--- config.mk ---
export PLATFORM = ihp-sg13g2
export DESIGN_NAME = seg_scan_display
export DESIGN_NICKNAME = d
export VERILOG_FILES = /design/src/rtl/seg_pkg.sv /design/src/rtl/seg_hex_decode.sv /design/src/rtl/seg_scan_display.sv
export SDC_FILE = /design/constraint.sdc
export NUM_CORES = 1
export LEC_CHECK = 0
export ABC_AREA = 1
export CAP_MARGIN = 25
export CORE_UTILIZATION = 36
export CTS_CLUSTER_DIAMETER = 150
export DETAILED_ROUTE_END_ITERATION = 8
export DONT_BUFFER_PORTS = 1
export PLACE_DENSITY = 0.49
export SLEW_MARGIN = 5
export SYNTH_ARGS = -nofsm -noshare
export SYNTH_HDL_FRONTEND = slang
export SYNTH_SLANG_ARGS = --single-unit
--- constraint.sdc ---
create_clock -name i_clk -period 1.7 [get_ports i_clk]
set_input_delay 0.085 -clock i_clk [delete_from_list [all_inputs] [get_ports i_clk]]
set_output_delay 0.085 -clock i_clk [all_outputs]
set_load 0.005 [all_outputs]
--- src/rtl/seg_pkg.sv ---
// Shared constants and helpers for the seven-segment scan driver.
// Segment bits are active-low: a 0 lights the segment. Bit order is
// [0]=A, [1]=B, ... [6]=G, so 7'h7F is fully dark.
package seg_pkg;

  localparam logic [6:0] SEG_0     = 7'h40;
  localparam logic [6:0] SEG_1     = 7'h79;
  localparam logic [6:0] SEG_2     = 7'h24;
  localparam logic [6:0] SEG_3     = 7'h30;
  localparam logic [6:0] SEG_4     = 7'h19;
  localparam logic [6:0] SEG_5     = 7'h12;
  localparam logic [6:0] SEG_6     = 7'h02;
  localparam logic [6:0] SEG_7     = 7'h78;
  localparam logic [6:0] SEG_8     = 7'h00;
  localparam logic [6:0] SEG_9     = 7'h10;
  localparam logic [6:0] SEG_A     = 7'h08;
  localparam logic [6:0] SEG_B     = 7'h03;
  localparam logic [6:0] SEG_C     = 7'h46;
  localparam logic [6:0] SEG_D     = 7'h21;
  localparam logic [6:0] SEG_E     = 7'h06;
  localparam logic [6:0] SEG_F     = 7'h0E;
  localparam logic [6:0] SEG_DASH  = 7'h3F;
  localparam logic [6:0] SEG_BLANK = 7'h7F;

  // Number of bits needed to hold values 0..v-1 (clog2(1) = 0).
  function automatic int clog2(input int v);
    int r;
    r = 0;
    while ((1 << r) < v) r++;
    return r;
  endfunction

endpackage

--- src/rtl/seg_hex_decode.sv ---
// Combinational 4-bit code to active-low seven-segment pattern.
// In decimal mode codes 10..15 render as a dash so bad BCD is visible.
module seg_hex_decode
  import seg_pkg::*;
(
  input  logic [3:0] code,
  input  logic       hex_mode,
  output logic [6:0] seg
);

  // Pure lookup; every case assigns seg so no latch is possible.
  always_comb begin
    case (code)
      4'h0:    seg = SEG_0;
      4'h1:    seg = SEG_1;
      4'h2:    seg = SEG_2;
      4'h3:    seg = SEG_3;
      4'h4:    seg = SEG_4;
      4'h5:    seg = SEG_5;
      4'h6:    seg = SEG_6;
      4'h7:    seg = SEG_7;
      4'h8:    seg = SEG_8;
      4'h9:    seg = SEG_9;
      4'hA:    seg = hex_mode ? SEG_A : SEG_DASH;
      4'hB:    seg = hex_mode ? SEG_B : SEG_DASH;
      4'hC:    seg = hex_mode ? SEG_C : SEG_DASH;
      4'hD:    seg = hex_mode ? SEG_D : SEG_DASH;
      4'hE:    seg = hex_mode ? SEG_E : SEG_DASH;
      default: seg = hex_mode ? SEG_F : SEG_DASH;
    endcase
  end

endmodule

--- src/rtl/seg_scan_display.sv ---
// Time-multiplexed driver for a common-anode seven-segment display.
// A prescaler divides each digit slot; the first P_GUARD cycles of a slot
// keep every digit deselected so the previous digit's pattern cannot ghost.
module seg_scan_display
  import seg_pkg::*;
#(
  parameter int P_DIGITS   = 4,
  parameter int P_SCAN_DIV = 50000,
  parameter int P_GUARD    = 16,
  parameter int P_HEX      = 0
) (
  input  logic                  i_clk,
  input  logic                  i_rst,
  input  logic                  i_en,
  input  logic                  i_load,
  input  logic [4*P_DIGITS-1:0] i_data,
  input  logic [P_DIGITS-1:0]   i_dp,
  input  logic                  i_blank_lz,
  output logic [6:0]            o_seg,
  output logic                  o_dp,
  output logic [P_DIGITS-1:0]   o_sel,
  output logic                  o_frame
);

  localparam int PW = clog2(P_SCAN_DIV);
  localparam int IW = (P_DIGITS > 1) ? clog2(P_DIGITS) : 1;
  localparam logic [PW-1:0] PSC_LAST = PW'(P_SCAN_DIV - 1);
  localparam logic [IW-1:0] IDX_LAST = IW'(P_DIGITS - 1);
  localparam logic          HEX_MODE = (P_HEX != 0);

  logic [PW-1:0]         psc;
  logic [IW-1:0]         idx;
  logic [4*P_DIGITS-1:0] data_sh;
  logic [P_DIGITS-1:0]   dp_sh;
  logic                  blank_sh;

  logic                  psc_tc;
  logic                  idx_tc;
  logic                  in_guard;
  logic [P_DIGITS-1:0]   blank_vec;
  logic [P_DIGITS-1:0]   sel_n;
  logic [3:0]            cur_code;
  logic                  cur_dp;
  logic                  cur_blank;
  logic [6:0]            dec_seg;

  assign psc_tc = (psc == PSC_LAST);
  assign idx_tc = (idx == IDX_LAST);

  if (P_GUARD == 0) begin : g_no_guard
    assign in_guard = 1'b0;
  end else begin : g_guard
    assign in_guard = (psc < PW'(P_GUARD));
  end

  // Shadow registers: capture a whole frame on the load strobe.
  // NOTE: sequential state uses non-blocking (<=) so every flop samples pre-edge values.
  always_ff @(posedge i_clk) begin
    if (i_rst) begin
      data_sh  <= '0;
      dp_sh    <= '0;
      blank_sh <= 1'b0;
    end else if (i_load) begin
      data_sh  <= i_data;
      dp_sh    <= i_dp;
      blank_sh <= i_blank_lz;
    end
  end

  // Slot prescaler and digit index; keep running even when disabled.
  always_ff @(posedge i_clk) begin
    if (i_rst) begin
      psc <= '0;
      idx <= '0;
    end else if (psc_tc) begin
      psc <= '0;
      idx <= idx_tc ? '0 : idx + IW'(1);
    end else begin
      psc <= psc + PW'(1);
    end
  end

  // Leading-zero mask: digit k blanks when it and every digit above it are zero.
  // NOTE: each always_comb output gets a default first so no path can infer a latch.
  always_comb begin
    logic zero_run;
    zero_run  = 1'b1;
    blank_vec = '0;
    for (int k = P_DIGITS - 1; k >= 1; k--) begin
      zero_run     = zero_run && (data_sh[k*4 +: 4] == 4'd0);
      blank_vec[k] = blank_sh && zero_run;
    end
  end

  // Select the digit under scan and build the active-low select vector.
  always_comb begin
    cur_code  = '0;
    cur_dp    = 1'b0;
    cur_blank = 1'b0;
    sel_n     = '1;
    for (int i = 0; i < P_DIGITS; i++) begin
      if (idx == IW'(i)) begin
        cur_code  = data_sh[i*4 +: 4];
        cur_dp    = dp_sh[i];
        cur_blank = blank_vec[i];
        sel_n[i]  = 1'b0;
      end
    end
  end

  seg_hex_decode u_decode (
    .code     (cur_code),
    .hex_mode (HEX_MODE),
    .seg      (dec_seg)
  );

  // Output registers: dark during guard or when disabled; frame pulse on scan wrap.
  always_ff @(posedge i_clk) begin
    if (i_rst) begin
      o_seg   <= SEG_BLANK;
      o_dp    <= 1'b1;
      o_sel   <= '1;
      o_frame <= 1'b0;
    end else begin
      o_frame <= psc_tc && idx_tc;
      if (!i_en || in_guard) begin
        o_seg <= SEG_BLANK;
        o_dp  <= 1'b1;
        o_sel <= '1;
      end else begin
        o_seg <= cur_blank ? SEG_BLANK : dec_seg;
        o_dp  <= ~cur_dp;
        o_sel <= sel_n;
      end
    end
  end

endmodule

# == After elaboration in Yosys (flattened, before gate mapping) ==
# Cells that the tools add are included.
# classes
addsub,2
order_cmp,1
n_eq_ne,13
mux,17
bitwise_logic,1
reduce_logical,16
# ops
cell,count
7-bit case mux with 10 select lines,1
16-bit by 1-bit adder with 16-bit output (second input constant),1
16-bit == test (second input constant),1
4-bit by 3-bit == test with 1-bit output (second input constant),4
4-bit zero test,4
16-bit by 5-bit less-than comparator with 1-bit output (second input constant),1
4-bit 2-to-1 mux,4
1-bit 2-to-1 mux,11
4-bit by 2-bit == test with 1-bit output (second input constant),2
4-bit == test (second input constant),2
1-bit logical AND,6
2-bit == test (second input constant),2
4-bit by 1-bit == test with 1-bit output (second input constant),1
2-bit OR reduction,2
3-bit OR reduction,1
2-bit by 1-bit adder with 2-bit output (second input constant),1
2-bit by 1-bit == test with 1-bit output (second input constant),1
2-bit zero test,1
2-bit 2-to-1 mux,1
1-bit zero test,1
1-bit logical OR,1
1-bit inverter,1
# word_totals
reg_bits,52
output_inout_bits,13

# == Logic depth before layout (Yosys ltp) ==
# Gate-level depths: netlist of run 1.
# logic_depth
depth_word,8
ltp_mapped,10
mapped_depth_nobuf,10

# == Modules after synthesis ==
# From an unflattened synthesis of run 1, not the netlist that was laid out.
# unflattened
cells_unflattened,306
area_unflattened_um2,4651.9
# modules_own_cells
mod,n_inst,cells_each,area_each_um2,seq_area_each_um2
seg_scan_display,1,250,4162.0,2547.4
seg_hex_decode,1,56,489.9,0.0

# == Worst setup path before layout of run 1 ==
# No wires, ideal clock.
# synth_path
kind,register -> register
from,register psc[0]
to,register psc[15]
setup_time_ps,119
arrival_ps,1163
t_required_ps,1581
slack_ps,418
path_stages_with_launch,10
path_buffers,0
synth_period_minus_slack_ps,1282
path_cell_list,dfrbpq_1 nand2_2 nor3_2 nand4_1 nor3_2 nand3_1 nor3_2 nand2_2 nand2b_2 nor2b_2
# synth_between
elab_chain_len,2
elab_cells_between_ends,3
classes_between,1 x add/sub; 1 x eq/ne; 1 x reduce/logical
# synth_lines
element,line,rtl
start: declaration,seg_scan_display.sv:31,logic [PW-1:0] psc;
start signal: assignment,seg_scan_display.sv:79,psc <= psc + PW'(1);
branches (longest 2 deep; another with 16-bit by 1-bit adder with 16-bit output),--,
# Several ways; the timed one is not identified.
# A chain may end at the register's enable or synchronous reset.

# == Worst setup path after layout of run 1 ==
# Same ends and word-level chain as after synthesis.

==> results.py, run 1 <==
metrics = {
    "job": {
        "maxCapViolCount": 0,
    },
    "place": {
        "dp_slack_ps": 236.2,
        "dp.cells": 323,
        "finalWeightedCongestion": 0.4959,
        "portBuffers": 0,
        "place_area_um2": 4681,
        "dp_hpwl_mm": 5.428,
    },
    "floorplanning": {
        "core_um2": 11530,
        "rows": 28,
        "initial_core_util_pct": 37.51,
        "die_width_um": 144.6,
        "tap_cells": 0,
        "die_h_um": 144.6,
        "fp.dieArea_um2": 20910,
        "io_pins": 38,
    },
    "route": {
        "viasPerCell": 5.199,
        "routedWlPerCell_um": 20.40,
        "drt_iter0_drc": 79,
        "vias": 1908,
        "dr_wl_metal3_mm": 3.740,
        "detail-route-antenna-nets": 0,
        "dr.pass1.iters": 4,
        "drc": 0,
        "metal2_length_mm": 3.668,
        "drt-total-wl_mm": 7.487,
        "wl_metal4_um": 78,
    },
    "timing": {
        "period_minus_slack_ps": 1432,
        "fmax_mhz": 698.3,
        "drv_fanout": 0,
        "slew_headroom_pct": 90.04,
        "slew_viol_final": 0,
        "final_hold_viol_count": 0,
        "finalCritPeriodShare_pct": 84.23,
        "worstMarginPinSlew_ps": 249.9,
        "tns_ps": 0,
        "finClkSkew_ps": 7.785,
        "finalWorstSetupSlack_ps": 268.0,
        "setup_viol": 0,
    },
    "synthesis": {
        "yosysWarnings": 1,
        "ys_seq_area_share_pct": 58.89,
        "synthTopCellsByCount": "dfrbpq_1, inv_1, nor2_1",
        "avgSynthCellArea_um2": 15.79,
        "synth.most_common_cell": "dfrbpq_1",
        "synthesis.area_um2": 4326,
        "synth_top_area_share_pct": 58.89,
        "synthTopCellsByArea": "dfrbpq_1, inv_1, a21oi_1, o21ai_1, nor2_1",
        "syn_inst": 274,
        "synth_cell_types": 22,
        "ys_ff_latch": 52,
        "synthFlopType": "dfrbpq_1",
        "synth.largest_area_cell": "dfrbpq_1",
    },
    "hold_path": {
        "hold_class": "input port to flop",
    },
    "setup_path": {
        "rr_endpoint": "psc[15]$_SDFF_PP0_",
        "startpoint": "psc[0]$_SDFF_PP0_",
        "critPathCaptureType": "flop",
        "path_class": "flop to flop",
        "worst_setup_path_start_kind": "flop",
        "cp.arrival_ps": 1560,
        "reg2reg_slack_ps": 270,
        "crit_end": "psc[15]$_SDFF_PP0_",
        "rr_worst_depth": 10,
        "rr_startpoint": "psc[0]$_SDFF_PP0_",
        "crit_path_max_fanout": 5,
        "worst_ep_required_time_ps": 1830,
    },
    "cts": {
        "ctsRootBufferMaster": "buf_4",
        "h-tree-depth": 3,
        "cts.sinks": 52,
        "cts_resized": 0,
        "cts_buffer_depth": 2,
        "clk_pin_slew_ps": 50,
        "cts_buffers": 9,
        "cts_tree": "done",
        "clk_latency_ps": 240,
    },
    "grt": {
        "grt_overflow": 0,
        "use_metal2_pct": 11.28,
        "grt_max_degree": 26,
        "antenna_found_initial": 0,
        "use_metal4_pct": 0.02182,
        "globalRouteTotalUtil_pct": 5.125,
        "grt_pass1_wl_mm": 12.02,
        "grt_pass1_vias": 2039,
        "grt-busiest-layer": "Metal2",
        "grt_use_metal3_pct": 9.377,
    },
    "power": {
        "seq_power_share_pct": 73.8,
        "leakage_uw": 0.4081,
        "power_switching_uw": 346.2,
        "internal_power_uw": 1909,
        "switching_share_pct": 15.35,
        "irDropWorstVdd_mv": 5.755,
        "p_comb_share_pct": 5.6,
        "power_density_nw_per_um2": 425.9,
        "clkPwrFrac_pct": 20.6,
    },
    "cells_and_area": {
        "layout-drive-gt1-share_pct": 4.632,
        "layout.nets": 390,
        "synthToLayoutAreaGrowth_pct": 22.44,
        "fin_cells": 367,
        "fin_area_um2": 5296,
        "n_antenna_cell": 0,
        "nFillCells": 714,
    },
    "outcome": {
        "status": "finished clean",
    },
}
## worst min-delay path by stage
stage	start	endpoint	slack (ps)	depth (start not counted)
5_1_grt	i_load	data_sh[7]$_SDFFE_PP0P_	6	2
3_3_place_gp	i_rst	idx[0]$_SDFFE_PP0P_	160	1
3_5_place_dp	i_rst	idx[0]$_SDFFE_PP0P_	160	1
4_1_cts	i_load	data_sh[9]$_SDFFE_PP0P_	3	2
6_report	i_load	data_sh[4]$_SDFFE_PP0P_	20	2
2_1_floorplan	i_rst	o_frame$_SDFF_PP0_	140	1
## power by group through the flow
stage | registers [uW] | clock network (uW) | logic [uW]
after global placement | 1690 | 0 | 77.8
final | 1660 | 465 | 127
after floorplan | 1680 | 0 | 70.1
after global routing | 1660 | 533 | 144
after CTS | 1660 | 488 | 121
after detailed placement | 1690 | 0 | 78.4
## per-layer routing
layer,up-vias,share of wire (%)
Metal2,822,49
Metal1,1068,-
Metal4,0,1.0
Metal5,-,0
Metal3,18,50
## logic make-up after synthesis
kind of cell / after synthesis / synth area share, %
AO/OA/AOI/OAI: 58 / 12.45
flip-flops: 52 / 58.89
buffers and inverters: 56 / 7.341
other: 1 / 0.1678
AND/OR/NAND/NOR: 107 / 21.14
## critical path: stages (launching register included)
cell and delay [ps]:
dfrbpq_1 210, nand2_2 80, nor3_2 150, nand4_1 140
buf_2 110, nor3_2 120, nand3_1 160, nor3_2 160
nand2_2 80, nand2b_2 30, nor2b_2 90
## state kept, by name (all words and copies together) (netlist names)
signal / flops
o_sel: 4
o_dp: 1
o_seg: 7
o_frame: 1
blank_sh: 1
data_sh: 16
dp_sh: 4
idx: 2
psc: 16
## layout by cell type, fill, tap and decap left out, types with 2 or more instances in the layout
| cell | netlist | layout |
|---|---|---|
| nor2_1 | 30 | 30 |
| inv_1 | 49 | 53 |
| buf_1 | 7 | 9 |
| nor4_1 | 4 | 4 |
| nor2b_1 | 4 | 4 |
| nand2_2 | 2 | 2 |
| nand3_1 | 11 | 11 |
| dfrbpq_1 | 52 | 52 |
| o21ai_1 | 25 | 25 |
| nand2_1 | 29 | 29 |
| a22oi_1 | 4 | 4 |
| buf_4 | 0 | 9 |
| a21oi_1 | 28 | 28 |
| tiehi | 1 | 52 |
| nor3_2 | 3 | 3 |
| dlygate4sd3_1 | 0 | 26 |
| nor3_1 | 18 | 18 |
## timing repair
| item | 4_1_cts | 5_1_grt |
|---|---|---|
| endpoints found under the setup margin | 0 | 2 |
| hold buffers | 25 | 1 |
| setup buffers | 0 | 1 |
| endpoints found under the hold margin | 26 | 1 |
## cell type report
type,count,area (um^2),share of cell area (%)
timing repair buffer,36,499.0,9.421
multi-input combinational,165,1453,27.44
clock inverter,4,21.77,0.4111
clock buffer,9,130.6,2.467
sequential,52,2547,48.10
inverter,49,266.7,5.036
tie,52,377.4,7.126
## stage by stage
step	utilization (%)	hold slack, ps	power [uW]
finish	45.93	20.63	2255
global route	45.93	6.073	2341
CTS	45.45	3.423	2271
detailed placement	40.59	156.4	1764
global placement	40.59	156.9	1764
floorplan	-	143.1	1749
No activity file was read; power rests on OpenSTA's default activity.
==> inputs of run 2 (changes only) <==
- clock period: 1.7 -> 1.4 ns (I/O delays scaled with it)
==> run 2 against run 1 <==
Effect of this change: maximum frequency increased by 8.0%; power increased by 21%; critical path type unchanged; largest cell class unchanged; clock power increased by 22%; register-to-register slack got worse by 190 ps; largest power group unchanged; sequential power increased by 22%.
==> results.py, run 2 (synthesized netlist as in run 1, its figures left out) <==
metrics = {
    "outcome": {
        "status": "finished clean",
    },
    "grt": {
        "antenna_found_initial": 0,
        "grt_max_degree": 32,
        "globalRouteTotalUtil_pct": 4.837,
        "grt_pass1_wl_mm": 11.31,
        "grt_pass1_vias": 1996,
        "grt_overflow": 0,
    },
    "hold_path": {
        "hold_start": "i_rst",
        "holdPathStages": 4,
        "hold_class": "input port to flop",
        "holdPathEnd": "o_seg[6]$_SDFF_PP1_",
    },
    "power": {
        "p_comb_share_pct": 5.6,
        "power_switching_uw": 422.5,
        "internal_power_uw": 2317,
        "leakage_uw": 0.4064,
        "power_density_nw_per_um2": 509.0,
        "switching_share_pct": 15.42,
        "seq_power_share_pct": 73.8,
        "irDropWorstVdd_mv": 6.490,
        "clkPwrFrac_pct": 20.6,
    },
    "cells_and_area": {
        "reg_top3": "data_sh x16, psc x16, o_seg x7",
        "mostFrequentLayoutCell": "tiehi",
        "layout-drive-gt1-share_pct": 6.037,
        "final_cell_mix": "tiehi, inv_1, dfrbpq_1, nor2_1, nand2_1",
        "n_antenna_cell": 0,
        "postLayoutCoreUtil_pct": 46.68,
        "synthToLayoutAreaGrowth_pct": 24.45,
        "layout.nets": 404,
        "fin_area_um2": 5383,
    },
    "place": {
        "dp_slack_ps": 52.85,
        "portBuffers": 0,
        "finalWeightedCongestion": 0.4947,
        "dp_hpwl_mm": 5.391,
        "place_area_um2": 4705,
    },
    "floorplanning": {
        "fp.dieArea_um2": 20910,
        "initial_core_util_pct": 37.51,
        "tap_cells": 0,
        "die_width_um": 144.6,
        "rows": 28,
        "io_pins": 38,
        "core_um2": 11530,
        "die_h_um": 144.6,
    },
    "cts": {
        "clk_pin_slew_ps": 50,
        "cts_buffer_depth": 2,
        "cts_buffers": 9,
        "h-tree-depth": 3,
        "clk_latency_ps": 230,
        "cts.sinks": 52,
        "ctsRootBufferMaster": "buf_4",
        "cts_tree": "done",
    },
    "route": {
        "routedWlPerCell_um": 19.31,
        "detail-route-antenna-nets": 0,
        "dr.pass1.iters": 4,
        "drt-total-wl_mm": 7.356,
        "drc": 0,
        "vias": 1899,
        "drt_iter0_drc": 103,
        "viasPerCell": 4.984,
    },
    "setup_path": {
        "worst_setup_path_start_kind": "flop",
        "path_class": "flop to flop",
        "rr_endpoint": "psc[15]$_SDFF_PP0_",
        "critPathCaptureType": "flop",
        "reg2reg_slack_ps": 70,
        "rr_startpoint": "psc[0]$_SDFF_PP0_",
        "cp.arrival_ps": 1440,
        "rr_worst_depth": 10,
        "crit_path_max_fanout": 4,
        "worst_ep_required_time_ps": 1520,
    },
    "timing": {
        "setup_viol": 0,
        "fmax_mhz": 754.4,
        "rsz0062_at_grt": "true",
        "finalCritPeriodShare_pct": 94.68,
        "period_minus_slack_ps": 1326,
        "worstMarginPinSlew_ps": 240.9,
        "tns_ps": 0,
        "slew_viol_final": 0,
        "drv_fanout": 0,
        "slew_headroom_pct": 90.39,
        "finClkSkew_ps": 5.232,
        "finalWorstSetupSlack_ps": 74.42,
        "final_hold_viol_count": 0,
    },
    "job": {
        "maxCapViolCount": 0,
    },
}
[run 2: layout make-up]
class / count / area [um^2]
Timing Repair Buffer: 50 / 575.2
Multi-Input combinational cell: 165 / 1457
Sequential cell: 52 / 2551
Clock buffer: 9 / 130.6
Inverter: 49 / 270.3
Fill cell: 699 / 6149
Tie cell: 52 / 377.4
Clock inverter: 4 / 21.77
[run 2: power groups by stage]
| stage | Clock, uW | Sequential, uW | Combinational, uW |
|---|---|---|---|
| 2_1_floorplan | 0 | 2040 | 85.1 |
| 4_1_cts | 599 | 2020 | 145 |
| 3_5_place_dp | 0 | 2050 | 95.5 |
| 6_report | 565 | 2020 | 154 |
| 5_1_grt | 651 | 2020 | 175 |
| 3_3_place_gp | 0 | 2050 | 94.9 |
[run 2: repair_timing]
item | 4_1_cts | 5_1_grt
resized for setup | 0 | 5
setup endpoints to repair | 0 | 17
hold buffers | 23 | 0
setup buffers | 0 | 14
endpoints found under the hold margin | 26 | 0
[run 2: worst max-delay path by stage]
stage                      startpoint                  to  slack (ps)
floorplan           psc[0]$_SDFF_PP0_  psc[15]$_SDFF_PP0_         120
global placement    psc[0]$_SDFF_PP0_  psc[15]$_SDFF_PP0_         110
detailed placement  psc[0]$_SDFF_PP0_  psc[15]$_SDFF_PP0_          50
CTS                 psc[0]$_SDFF_PP0_  psc[15]$_SDFF_PP0_          40
global route        psc[0]$_SDFF_PP0_  psc[15]$_SDFF_PP0_         -40
finish              psc[0]$_SDFF_PP0_  psc[15]$_SDFF_PP0_          70
[run 2: stage by stage]
step | hold WS (ps) | power [uW] | instances
after global placement | 135.0 | 2143 | 326
after global routing | 99.04 | 2848 | 381
after detailed placement | 133.6 | 2144 | 326
after CTS | 86.10 | 2764 | 362
final | 81.63 | 2740 | 381
after floorplan | 128.1 | 2124 | 325
[run 2: per-layer routing]
layer / track usage [%] / routed length (um) / up-vias
Metal1: - / - / 1088
Metal2: 10.80 / 3613 / 795
Metal3: 8.751 / 3686 / 16
Metal4: 0 / 55 / 0
Metal5: 0 / 0 / -
[run 2: critical path: stages, from the launching register on]
cell      delay [ps]
dfrbpq_2         200
nand2_2           60
nor3_2           110
nand4_1          110
buf_2            110
nor3_2           110
nand3_1          140
nor3_2           170
nand2_2           80
nand2b_2          30
nor2b_2           90
